--- config.mk ---
export PLATFORM = asap7
export DESIGN_NAME = weights_loader
export DESIGN_NICKNAME = d
export VERILOG_FILES = /design/src/rtl/weights_loader_pkg.sv /design/src/rtl/byte_packer.sv /design/src/rtl/weights_loader.sv
export SDC_FILE = /design/constraint.sdc
export NUM_CORES = 1
export LEC_CHECK = 0
export ABC_AREA = 1
export BUFFER_PORTS_ARGS = -buffer_cell BUFx2_ASAP7_75t_R
export CAP_MARGIN = 15
export CELL_PAD_IN_SITES_DETAIL_PLACEMENT = 0
export CELL_PAD_IN_SITES_GLOBAL_PLACEMENT = 1
export CORE_AREA = 1 1 19.4 19.6
export CORNER = TC
export CTS_CLUSTER_DIAMETER = 8
export CTS_CLUSTER_SIZE = 12
export DETAILED_ROUTE_END_ITERATION = 10
export DIE_AREA = 0 0 20.4 20.6
export GPL_TIMING_DRIVEN = 0
export PLACE_DENSITY = 0.79
export SYNTH_ARGS = -nofsm -noshare
export SYNTH_HDL_FRONTEND = slang
export SYNTH_SLANG_ARGS = --single-unit
--- constraint.sdc ---
# times in ps, capacitances in fF
create_clock -name clk_in -period 750 [get_ports clk_in]
set_input_delay 0 -clock clk_in [delete_from_list [all_inputs] [get_ports clk_in]]
set_output_delay 0 -clock clk_in [all_outputs]
set_load 5 [all_outputs]
--- src/rtl/weights_loader_pkg.sv ---
// Shared constants and FSM encoding for the weights fill path.
// The RAM weights array is sized from the same constants.
package weights_loader_pkg;
  localparam int WORD_W    = 21;
  localparam int ADDR_W    = 24;
  localparam int CNT_W     = 18;
  localparam int MAX_WORDS = 210852;

  typedef enum logic [1:0] {
    S_IDLE,
    S_COLLECT,
    S_FLUSH,
    S_DONE
  } state_t;
endpackage

--- src/rtl/byte_packer.sv ---
// Little-endian 3-byte assembler; word_valid pulses on the
// phase-2 accept with the full 24-bit word presented alongside.
module byte_packer (
  input  logic        clk_in,
  input  logic        rst_n,
  input  logic        clr,
  input  logic        accept,
  input  logic [7:0]  byte_in,
  output logic        word_valid,
  output logic [23:0] word
);
  logic [1:0]  phase_q;
  logic [15:0] asm_q;

  // top byte is forwarded live so the word is complete on the accept
  assign word_valid = accept && (phase_q == 2'd2);
  assign word       = {byte_in, asm_q};

  always_ff @(posedge clk_in or negedge rst_n) begin
    if (!rst_n) begin
      phase_q <= 2'd0;
      asm_q   <= '0;
    end else if (clr) begin
      phase_q <= 2'd0;
      asm_q   <= '0;
    end else if (accept) begin
      phase_q <= (phase_q == 2'd2) ? 2'd0 : phase_q + 2'd1;
      if (phase_q == 2'd0) asm_q[7:0]  <= byte_in;
      if (phase_q == 2'd1) asm_q[15:8] <= byte_in;
    end
  end
endmodule

--- src/rtl/weights_loader.sv ---
// Byte-stream to weights RAM fill stage: packs 3 bytes per word
// and drives the RAM weights write port.
module weights_loader #(
  parameter int WORD_W    = weights_loader_pkg::WORD_W,
  parameter int ADDR_W    = weights_loader_pkg::ADDR_W,
  parameter int CNT_W     = weights_loader_pkg::CNT_W,
  parameter int MAX_WORDS = weights_loader_pkg::MAX_WORDS
) (
  input  logic              clk_in,
  input  logic              rst_n,
  input  logic              start,
  input  logic [ADDR_W-1:0] base_addr,
  input  logic [CNT_W-1:0]  word_count,
  input  logic [7:0]        byte_in,
  input  logic              byte_valid,
  output logic              byte_ready,
  output logic              we_weights,
  output logic [ADDR_W-1:0] address_in_weights,
  output logic [WORD_W-1:0] data_in_weights,
  output logic              busy,
  output logic              done,
  output logic              err_sign,
  output logic              err_range
);
  import weights_loader_pkg::*;

  state_t            state_q, state_d;
  logic [ADDR_W-1:0] base_q;
  logic [CNT_W-1:0]  cnt_q, idx_q;
  logic              accept, word_valid, last_word;
  logic              range_bad, take_start, clr;
  logic [23:0]       word;

  // one extra bit so the bound check itself cannot wrap
  assign range_bad = ({1'b0, base_addr} + (ADDR_W+1)'(word_count))
                     > (ADDR_W+1)'(MAX_WORDS);
  assign take_start = (state_q == S_IDLE) && start;
  assign clr        = take_start && !range_bad && (word_count != '0);
  assign accept     = byte_valid && byte_ready;
  assign last_word  = (idx_q == cnt_q - 1'b1);

  byte_packer u_packer (
    .clk_in     (clk_in),
    .rst_n      (rst_n),
    .clr        (clr),
    .accept     (accept),
    .byte_in    (byte_in),
    .word_valid (word_valid),
    .word       (word)
  );

  always_ff @(posedge clk_in or negedge rst_n) begin
    if (!rst_n) state_q <= S_IDLE;
    else        state_q <= state_d;
  end

  always_comb begin
    state_d    = state_q;
    byte_ready = 1'b0;
    busy       = 1'b0;
    done       = 1'b0;
    unique case (state_q)
      S_IDLE: begin
        if (start && !range_bad)
          state_d = (word_count == '0) ? S_DONE : S_COLLECT;
      end
      S_COLLECT: begin
        byte_ready = 1'b1;
        busy       = 1'b1;
        if (word_valid && last_word) state_d = S_FLUSH;
      end
      S_FLUSH: begin
        busy    = 1'b1;
        state_d = S_DONE;
      end
      S_DONE: begin
        done    = 1'b1;
        state_d = S_IDLE;
      end
      default: state_d = S_IDLE;
    endcase
  end

  always_ff @(posedge clk_in or negedge rst_n) begin
    if (!rst_n) begin
      base_q             <= '0;
      cnt_q              <= '0;
      idx_q              <= '0;
      we_weights         <= 1'b0;
      address_in_weights <= '0;
      data_in_weights    <= '0;
      err_sign           <= 1'b0;
      err_range          <= 1'b0;
    end else begin
      we_weights <= word_valid;
      if (take_start) err_range <= range_bad;
      if (clr) begin
        base_q   <= base_addr;
        cnt_q    <= word_count;
        idx_q    <= '0;
        err_sign <= 1'b0;
      end
      if (word_valid) begin
        address_in_weights <= base_q + ADDR_W'(idx_q);
        data_in_weights    <= word[WORD_W-1:0];
        idx_q              <= idx_q + 1'b1;
        // upper byte bits must be a sign extension of the weight
        if (word[23:WORD_W] != {(24-WORD_W){word[WORD_W-1]}})
          err_sign <= 1'b1;
      end
    end
  end
endmodule

==> results.py, run 1 <==
metrics = {
    "run_status": {
        "status": "finished clean",
    },
    "timing": {
        "finalClockSkew_ps": 5.88,
        "max_freq_mhz": 1930,
        "setup_viol": 0,
        "worstMarginPinSlew_ps": 139,
        "setup_ws_ps": 232,
        "hold_violations": 0,
        "rsz0062_at_grt": "no",
        "slew_headroom": 0.566,
        "final.period_utilization": 0.691,
        "hold_slack_ps": 1.33,
        "setup_tns_ps": 0,
        "period_needed_ps": 518,
        "slew_violations": 0,
    },
    "logic_synthesis": {
        "yosysTopAreaCell": "DFFASRHQNx1",
        "yosys-top-cells-area": "DFFASRHQNx1 (36%), NOR2x1 (11%), XOR2x2 (8.3%)",
        "synth_seq_area_share": 0.364,
        "synth-async-reset-ratio": 1.00,
        "ys.flop_type": "DFFASRHQNx1",
        "yosys-top-cells-count": "NOR2x1 (161), INVx1 (151), DFFASRHQNx1 (128), AO21x1 (103), XOR2x2 (69)",
        "yosysMostFrequentCell": "NOR2x1",
        "synthDominantCellAreaShare": 0.364,
        "synth_area_per_cell_um2": 0.133,
        "synth_cells": 999,
        "netlist_area_um2": 133,
        "synth.ff_latch_count": 128,
        "synth.distinct_cells": 36,
        "ys_warn_count": 1,
    },
    "detailed_routing": {
        "wl_m3_um": 1270,
        "via_count": 9585,
        "drc": 0,
        "wl_per_cell_um": 1.62,
        "drtPass1Iterations": 4,
        "wl_m4_um": 218,
        "drtIter0Drc": 118,
        "drtAntennaViolNets": 0,
        "wl_m2_um": 1050,
        "totalWireLength_um": 2590,
        "viasPerCell": 6.01,
    },
    "grt": {
        "grt_max_degree": 54,
        "grt_usage": 0.0777,
        "grt_pass1_vias": 9099,
        "gr-total-overflow": 0,
        "grt_pass1_wl_um": 4240,
    },
    "floorplan": {
        "initial_core_util": 0.395,
        "core_um2": 337,
        "die_w_um": 20.4,
        "ios": 105,
        "rows": 68,
        "fp.dieH_um": 20.6,
        "die_area_um2": 420,
    },
    "setup_path": {
        "end_kind": "register",
        "required_ps": 814,
        "path_delay_family": "simple AND/OR/NAND/NOR gates",
        "start_kind": "register",
        "crit_chain": "BUFx2 > OR2x2 > FAx1 > INVx1 > FAx1 > FAx1 > OAI21x1 > NAND2x1 > INVx1 > AOI21x1 > INVx1 > AOI21x1 > NOR3x1 > NAND3x1 > NAND2x1 > AND2x2 > NAND2x1 > XOR2x2 > AO21x1",
        "path_class": "register to register",
        "slowest_delay_ps": 55,
        "crit_buf_inv": 4,
        "cp_slowest_cell": "DFFASRHQNx1",
        "critPathMaxFanout": 8,
        "arrival_ps": 582,
    },
    "pwr": {
        "p_sw_uw": 602,
        "p_per_area_nw_per_um2": 8350,
        "power_frac_comb": 0.561,
        "p_leak_uw": 0.119,
        "seq_power_share": 0.290,
        "p_int_uw": 829,
        "peakVddDrop_uv": 2350,
        "swShare": 0.421,
        "p_clk_frac": 0.148,
    },
    "clock_tree": {
        "cts_buffers": 17,
        "cts_root_buf": "BUFx4",
        "clock_path_buffers": 2,
        "cts_tree": "done",
        "clk_pin_slew_ps": 17,
        "clk_latency_ps": 85,
        "h-tree-depth": 4,
        "clkSinkCount": 128,
        "cts_resized": 0,
    },
    "placement": {
        "io_buffers": 104,
        "dp.final_hpwl_um": 2000,
        "gp_congestion": 0.535,
        "placed_area_um2": 151,
        "pre_cts_ws_ps": 235,
    },
    "cells_and_area": {
        "layout-drive-gt1-share": 0.350,
        "final_net_count": 1504,
        "nFillCells": 1827,
        "regArea_um2": 48.5,
        "area_delta_synth_final_pct": 28.8,
        "multi_input_area_um2": 74.8,
        "final_area_um2": 171,
        "final_util": 0.509,
        "antenna_cells": 0,
    },
    "flow_run": {
        "maxCapViolCount": 0,
    },
    "hold_path": {
        "hp-class": "input port to asynchronous set/reset pin",
    },
}
[path summary, 6_finish.rpt]
| kind | start | endpoint | slack [ps] | cells past startpoint |
|---|---|---|---|---|
| max reg2reg | idx_q[0]$_DFFE_PN0P_ | address_in_weights[23]$_DFFE_PN0P_ | 232 | 19 |
| max in group asynchronous | rst_n | data_in_weights[8]$_DFFE_PN0P_ | 631 | 6 |
| min | rst_n | address_in_weights[19]$_DFFE_PN0P_ | 1 | 5 |
| min reg2reg | u_packer.phase_q[1]$_DFFE_PN0P_ | u_packer.phase_q[1]$_DFFE_PN0P_ | 56 | 1 |
| min in group clk_in | byte_valid | u_packer.phase_q[1]$_DFFE_PN0P_ | 5 | 7 |
| max | idx_q[0]$_DFFE_PN0P_ | address_in_weights[23]$_DFFE_PN0P_ | 232 | 19 |
[power by group through the flow]
stage,logic (uW),registers (uW),clock network (uW)
after global routing,843,423,221
after floorplan,660,409,0
final,803,416,212
after CTS,807,416,214
after detailed placement,763,421,0
after global placement,755,421,0
[cell families (layout without fill, tap and decap cells)]
kind of cell	after synthesis	count (layout)	synth area share
and+or+nand+nor	346	346	0.252
other	1	128	0.000329
AOI/OAI and AO/OA	241	241	0.196
adders and majority gates	4	4	0.00559
xor gates and xnor gates	89	89	0.108
DFF	128	128	0.364
buffers and inverters	190	524	0.0736
[repair_timing]
| action | in CTS | in global routing |
|---|---|---|
| setup buffers | 0 | 0 |
| endpoints found under the hold margin | 191 | 0 |
| hold buffers | 196 | 0 |
[worst min-delay path: stages]
cell and delay, ps:
BUFx2 13, BUFx2 15, BUFx2 16, BUFx4 21, BUFx2 59
[state kept, by name (all words and copies together), names as in the netlist]
| signal | cells |
|---|---|
| address_in_weights | 24 |
| base_q | 24 |
| data_in_weights | 21 |
| cnt_q | 18 |
| idx_q | 18 |
| u_packer.asm_q | 16 |
| state_q | 2 |
| u_packer.phase_q | 2 |
| err_range | 1 |
| err_sign | 1 |
| we_weights | 1 |
[cells in the final DEF (no fill, tap or decap), types with 3 or more instances in the layout]
master	count
BUFx3	3
XNOR2x2	12
TIEHIx1	128
DFFASRHQNx1	128
INVx1	151
CKINVDCx6p67	3
OR3x1	13
NOR3x1	16
NAND3x1	23
NAND2x1	67
OR2x2	8
AND3x1	10
FAx1	3
AND4x1	5
BUFx2	330
AO21x1	103
OAI22x1	26
NOR2x1	161
INVx6	6
AOI21x1	35
OAI21x1	62
INVx4	3
BUFx10	16
AO221x1	4
AND2x2	36
NOR2x2	4
XOR2x2	69
OA21x2	7
XNOR2x1	6
[cell type report]
cell class,instances,area share
sequential,128,0.283
clock buffer,17,0.0196
tap,136,0.0231
multi-input combinational,680,0.436
timing repair buffer,302,0.133
buffer,37,0.0179
tie,128,0.0327
clock inverter,15,0.0153
inverter,153,0.0392
[through the flow]
stage / power (uW) / std cells
floorplan: 1070 / 1126
finish: 1430 / 1596
global route: 1490 / 1596
global placement: 1180 / 1366
detailed placement: 1180 / 1368
CTS: 1440 / 1596
[metal layers]
layer / vias up / share of wire / GRT usage
M1: 3927 / - / -
M3: 401 / 0.49 / 0.158
M6: 0 / 0 / 0
M7: - / 0 / 0
M5: 0 / 0.018 / 0.0166
M4: 49 / 0.084 / 0.0196
M2: 5208 / 0.41 / 0.185
No activity file was read; power rests on OpenSTA's default activity.
==> run 2, diff against run 1 <==
--- a/config.mk
+++ b/config.mk
@@ -17,7 +17,7 @@
 export DETAILED_ROUTE_END_ITERATION = 10
 export DIE_AREA = 0 0 20.4 20.6
 export GPL_TIMING_DRIVEN = 0
-export PLACE_DENSITY = 0.79
+export PLACE_DENSITY = 0.82
 export SYNTH_ARGS = -nofsm -noshare
 export SYNTH_HDL_FRONTEND = slang
 export SYNTH_SLANG_ARGS = --single-unit
==> constraint.sdc (replaced) <==
# times in ps, capacitances in fF
create_clock -name clk_in -period 460 [get_ports clk_in]
set_input_delay 0 -clock clk_in [delete_from_list [all_inputs] [get_ports clk_in]]
set_output_delay 0 -clock clk_in [all_outputs]
set_load 5 [all_outputs]
==> run 2 against run 1 <==
Setup slack got worse by 230 ps. Via count rose by 0.65%. Global-route usage barely moved. Final cell count rose by 1.1%. Critical endpoint unchanged. Core utilization rose by 0.69 points. Register-to-register slack got worse by 230 ps.
==> results.py, run 2 (synthesis results as in run 1) <==
metrics = {
    "setup_path": {
        "critPathMaxFanout": 3,
        "end_kind": "register",
        "crit_chain": "OR2x2 > FAx1 > INVx1 > FAx1 > FAx1 > OAI21x1 > NAND2x1 > INVx1 > AOI21x1 > INVx1 > AOI21x1 > NOR3x1 > NAND3x1 > NAND2x1 > AND2x4 > NAND2x1 > XOR2x2 > AO21x1",
        "arrival_ps": 522,
        "start_kind": "register",
        "required_ps": 524,
        "path_delay_family": "simple AND/OR/NAND/NOR gates",
        "crit_buf_inv": 3,
        "cp_slowest_cell": "DFFASRHQNx1",
        "slowest_delay_ps": 66,
        "path_class": "register to register",
    },
    "run_status": {
        "status": "finished clean",
    },
    "timing": {
        "slew_headroom": 0.555,
        "rsz0062_at_grt": "yes",
        "period_needed_ps": 457,
        "final.period_utilization": 0.994,
        "setup_tns_ps": 0,
        "finalClockSkew_ps": 6.01,
        "worstMarginPinSlew_ps": 142,
        "hold_violations": 0,
        "hold_slack_ps": 1.06,
        "slew_violations": 0,
        "max_freq_mhz": 2190,
        "setup_viol": 0,
    },
    "pwr": {
        "p_leak_uw": 0.122,
        "peakVddDrop_uv": 4000,
        "p_per_area_nw_per_um2": 13800,
    },
    "detailed_routing": {
        "drc": 0,
        "viasPerCell": 5.98,
        "totalWireLength_um": 2630,
        "wl_per_cell_um": 1.63,
        "drtPass1Iterations": 4,
        "via_count": 9647,
        "drtIter0Drc": 163,
        "drtAntennaViolNets": 0,
    },
    "grt": {
        "gr-total-overflow": 0,
        "grt_usage": 0.0774,
        "grt_max_degree": 58,
        "grt_pass1_vias": 9070,
        "grt_pass1_wl_um": 4260,
    },
    "clock_tree": {
        "clk_latency_ps": 84,
        "clkSinkCount": 128,
        "cts_root_buf": "BUFx4",
        "clk_pin_slew_ps": 17,
        "h-tree-depth": 4,
        "cts_tree": "done",
        "clock_path_buffers": 2,
        "cts_buffers": 17,
    },
    "cells_and_area": {
        "layout-drive-gt1-share": 0.363,
        "layout_common_cells": "BUFx2 (330), NOR2x1 (161), INVx1 (151), DFFASRHQNx1 (128), TIEHIx1 (128)",
        "final_area_um2": 174,
        "reg_top3": "address_in_weights x24, base_q x24, data_in_weights x21",
        "nFillCells": 1748,
        "final_net_count": 1522,
        "antenna_cells": 0,
        "final_common_cell": "BUFx2",
        "area_delta_synth_final_pct": 30.5,
    },
    "placement": {
        "dp.final_hpwl_um": 2000,
        "io_buffers": 104,
        "placed_area_um2": 151,
        "gp_congestion": 0.533,
    },
    "floorplan": {
        "die_area_um2": 420,
        "fp.dieH_um": 20.6,
        "initial_core_util": 0.395,
        "die_w_um": 20.4,
        "ios": 105,
        "rows": 68,
        "core_um2": 337,
    },
    "hold_path": {
        "hp-class": "input port to asynchronous set/reset pin",
    },
    "flow_run": {
        "maxCapViolCount": 0,
    },
}
## run 2: cell types whose count changed in the layout (fill, tap and decap cells not counted), moves of 2 or more
| cell | delta |
|---|---|
| INVx6 | -4 |
| INVx5 | +2 |
| NAND2x1 | -2 |
| NOR3x2 | +2 |
| CKINVDCx5p33 | +3 |
| AND3x2 | +2 |
| BUFx3 | +18 |
| NOR3x1 | -2 |
| NAND2x2 | +2 |
| AND3x1 | -2 |
| CKINVDCx6p67 | -2 |
## run 2: per-stage QoR
step / worst slack, ps / util / power, uW / instances
global placement: -40.8 / 0.446 / 1920 / 1366
global route: -21.6 / 0.515 / 2480 / 1614
floorplan: -17.8 / - / 1750 / 1126
detailed placement: -44.1 / 0.449 / 1930 / 1368
finish: 2.56 / 0.515 / 2390 / 1614
CTS: -13.7 / 0.514 / 2390 / 1610
## run 2: final timing paths
| check | end | depth (start not counted) | slack [ps] | startpoint |
|---|---|---|---|---|
| max in group asynchronous | cnt_q[3]$_DFFE_PN0P_ | 6 | 335 | rst_n |
| max reg2reg | address_in_weights[23]$_DFFE_PN0P_ | 18 | 3 | base_q[0]$_DFFE_PN0P_ |
| max | address_in_weights[23]$_DFFE_PN0P_ | 18 | 3 | base_q[0]$_DFFE_PN0P_ |
| min reg2reg | u_packer.phase_q[1]$_DFFE_PN0P_ | 1 | 56 | u_packer.phase_q[1]$_DFFE_PN0P_ |
| min | address_in_weights[19]$_DFFE_PN0P_ | 5 | 1 | rst_n |
| min in group clk_in | u_packer.phase_q[1]$_DFFE_PN0P_ | 7 | 5 | byte_valid |
## run 2: final cells by class
cell class / count / area, um^2 / area share
Sequential cell: 128 / 48.5 / 0.279
Clock inverter: 15 / 2.77 / 0.0159
Multi-Input combinational cell: 680 / 75.4 / 0.434
Clock buffer: 17 / 3.37 / 0.0194
Inverter: 153 / 6.72 / 0.0387
Tap cell: 136 / 3.97 / 0.0228
Timing Repair Buffer: 321 / 24.4 / 0.141
Buffer: 36 / 3.00 / 0.0173
Tie cell: 128 / 5.60 / 0.0322
## run 2: worst min-delay path, stage by stage
cell and delay [ps]:
BUFx2 13, BUFx2 15, BUFx2 16, BUFx4 21, BUFx2 59
## run 2: routing by layer
metal | wire (um) | part of all wire | vias up | global-route usage
M1 | - | - | 3962 | -
M2 | 1060 | 0.40 | 5236 | 0.187
M3 | 1310 | 0.50 | 406 | 0.158
M4 | 210 | 0.080 | 43 | 0.0176
M5 | 37 | 0.014 | 0 | 0.0150
M6 | 0 | 0 | 0 | 0
M7 | 0 | 0 | - | 0
## run 2: where the power goes
part	leakage, uW	switching [uW]	internal [uW]
Sequential	0.0232	133	544
Clock	0.00726	169	175
Combinational	0.0916	697	674
## run 2: repair_timing
action | 4_1_cts | 5_1_grt
hold buffers | 197 | 0
pin swaps | 10 | 13
endpoints found under the hold margin | 191 | 0
gates resized for setup | 6 | 2
setup buffers | 13 | 5
setup endpoints to repair | 9 | 13
==> run 3, diff against run 2 <==
--- a/config.mk
+++ b/config.mk
@@ -10,14 +10,14 @@
 export CAP_MARGIN = 15
 export CELL_PAD_IN_SITES_DETAIL_PLACEMENT = 0
 export CELL_PAD_IN_SITES_GLOBAL_PLACEMENT = 1
-export CORE_AREA = 1 1 19.4 19.6
+export CORE_AREA = 1 1 18.5 18.7
 export CORNER = TC
 export CTS_CLUSTER_DIAMETER = 8
 export CTS_CLUSTER_SIZE = 12
 export DETAILED_ROUTE_END_ITERATION = 10
-export DIE_AREA = 0 0 20.4 20.6
+export DIE_AREA = 0 0 19.5 19.7
 export GPL_TIMING_DRIVEN = 0
-export PLACE_DENSITY = 0.82
+export PLACE_DENSITY = 0.88
 export SYNTH_ARGS = -nofsm -noshare
 export SYNTH_HDL_FRONTEND = slang
 export SYNTH_SLANG_ARGS = --single-unit
==> run 3 against run 2 <==
The flow now finishes with violations (setup timing). Global-route usage up 0.67 points. Clock power about the same. Clock skew increased by 0.71 ps. Largest power group unchanged. Highest routed layer unchanged.
==> results.py, run 3 (synthesis results as in run 1) <==
metrics = {
    "clock_tree": {
        "clkSinkCount": 128,
        "clk_latency_ps": 86,
        "cts_buffers": 17,
        "cts_root_buf": "BUFx4",
        "clk_pin_slew_ps": 17,
        "h-tree-depth": 4,
        "clock_path_buffers": 2,
        "cts_tree": "done",
    },
    "detailed_routing": {
        "totalWireLength_um": 2580,
        "viasPerCell": 6.01,
        "via_count": 9691,
        "drtIter0Drc": 130,
        "wl_per_cell_um": 1.60,
        "drtPass1Iterations": 4,
        "drc": 0,
        "drtAntennaViolNets": 0,
    },
    "placement": {
        "gp_congestion": 0.548,
        "io_buffers": 104,
        "dp.final_hpwl_um": 1990,
        "place_inst": 1362,
        "pre_cts_ws_ps": -46.0,
    },
    "hold_path": {
        "hp-class": "input port to register",
    },
    "setup_path": {
        "required_ps": 524,
        "start_kind": "register",
        "arrival_ps": 525,
        "cp_slowest_cell": "DFFASRHQNx1",
        "slowest_delay_ps": 65,
        "crit_chain": "OR2x2 > FAx1 > INVx1 > FAx1 > FAx1 > OAI21x1 > NAND2x1 > INVx1 > AOI21x1 > INVx1 > AOI21x1 > NOR3x1 > NAND3x1 > NAND2x2 > AND2x4 > NAND2x2 > XOR2x2 > AO21x1",
        "critPathMaxFanout": 3,
        "end_kind": "register",
        "path_class": "register to register",
    },
    "grt": {
        "grt_usage": 0.0842,
        "grt_pass1_vias": 9254,
        "grt_max_degree": 51,
        "grt_pass1_wl_um": 4240,
        "gr-total-overflow": 0,
    },
    "cells_and_area": {
        "final_common_cell": "BUFx2",
        "area_delta_synth_final_pct": 30.9,
        "layout-drive-gt1-share": 0.365,
        "multi_input_area_um2": 75.5,
        "final_net_count": 1527,
        "reg_top3": "address_in_weights x24, base_q x24, data_in_weights x21",
        "regArea_um2": 48.5,
        "nFillCells": 1590,
        "final_cells": 1613,
        "layout_common_cells": "BUFx2 (329), NOR2x1 (161), INVx1 (151), DFFASRHQNx1 (128), TIEHIx1 (128)",
        "antenna_cells": 0,
    },
    "floorplan": {
        "initial_core_util": 0.435,
        "die_area_um2": 384,
        "rows": 65,
        "fp.dieH_um": 19.7,
        "core_um2": 306,
        "ios": 105,
        "die_w_um": 19.5,
    },
    "timing": {
        "slew_violations": 0,
        "hold_violations": 0,
        "setup_ws_ps": -1.43,
        "worstMarginPinSlew_ps": 155,
        "rsz0062_at_grt": "yes",
        "max_freq_mhz": 2170,
        "finalClockSkew_ps": 6.72,
        "slew_headroom": 0.514,
        "setup_tns_ps": -2.98,
        "setup_viol": 3,
        "hold_slack_ps": 2.12,
        "final.period_utilization": 1.00,
        "period_needed_ps": 461,
    },
    "flow_run": {
        "maxCapViolCount": 0,
    },
    "run_status": {
        "violations": "setup timing",
        "status": "finished, violations left",
    },
    "pwr": {
        "peakVddDrop_uv": 4020,
        "p_per_area_nw_per_um2": 13900,
        "p_leak_uw": 0.123,
    },
}
-- run 3: layer usage --
| metal | global-route usage | part of all wire | wire (um) |
|---|---|---|---|
| M2 | 0.196 | 0.40 | 1030 |
| M3 | 0.179 | 0.51 | 1310 |
| M4 | 0.0178 | 0.073 | 189 |
| M5 | 0.0153 | 0.017 | 44 |
| M6 | 0 | 0 | 0 |
| M7 | 0 | 0 | 0 |
-- run 3: metrics by stage --
stage / util / cell area, um^2 / power (uW)
2_1_floorplan: - / 139 / 1750
3_3_place_gp: 0.490 / 150 / 1920
3_5_place_dp: 0.493 / 151 / 1930
4_1_cts: 0.565 / 173 / 2390
5_1_grt: 0.569 / 174 / 2510
6_report: 0.569 / 174 / 2420
-- run 3: critical path: cells and delay by family, from the launching register on --
| family | cells | cell delay, ps |
|---|---|---|
| flops | 1 | 65 |
| xor+xnor | 1 | 32 |
| fa+ha+maj | 3 | 98 |
| simple gates | 7 | 133 |
| buf+inv | 3 | 44 |
| compound gates | 4 | 65 |
-- run 3: final timing paths --
kind                                            startpoint                                 end  slack (ps)  cells past startpoint
hold reg to reg            u_packer.phase_q[1]$_DFFE_PN0P_     u_packer.phase_q[1]$_DFFE_PN0P_          56                      1
setup / recovery                     base_q[0]$_DFFE_PN0P_  address_in_weights[23]$_DFFE_PN0P_          -1                     18
min in group asynchronous                            rst_n  address_in_weights[18]$_DFFE_PN0P_           7                      5
max in group asynchronous                            rst_n               base_q[2]$_DFFE_PN0P_         338                      6
hold / removal                                  byte_valid     u_packer.phase_q[1]$_DFFE_PN0P_           2                      7
setup reg to reg                     base_q[0]$_DFFE_PN0P_  address_in_weights[23]$_DFFE_PN0P_          -1                     18
-- run 3: report_power, final --
group          leakage (uW)  total (uW)  switching (uW)  internal [uW]
combinational        0.0925        1400             704            692
sequential           0.0232         677             132            544
clock               0.00730         344             168            176
total                 0.123        2420            1000           1410
-- run 3: area by class of cell --
class | instances | area share
tie | 128 | 0.0321
inverter | 153 | 0.0386
timing repair buffer | 326 | 0.143
clock inverter | 15 | 0.0162
clock buffer | 17 | 0.0193
sequential | 128 | 0.279
buffer | 36 | 0.0172
multi-input combinational | 680 | 0.433
tap | 130 | 0.0218
-- run 3: timing repair --
action                     in CTS  in global routing
setup endpoints to repair       9                 14
hold buffers                  195                  1
cloned                          0                  0
pin swaps                      11                 14
hold endpoints to repair      191                  1
gates resized for setup         7                  3
setup buffers                  11                 14
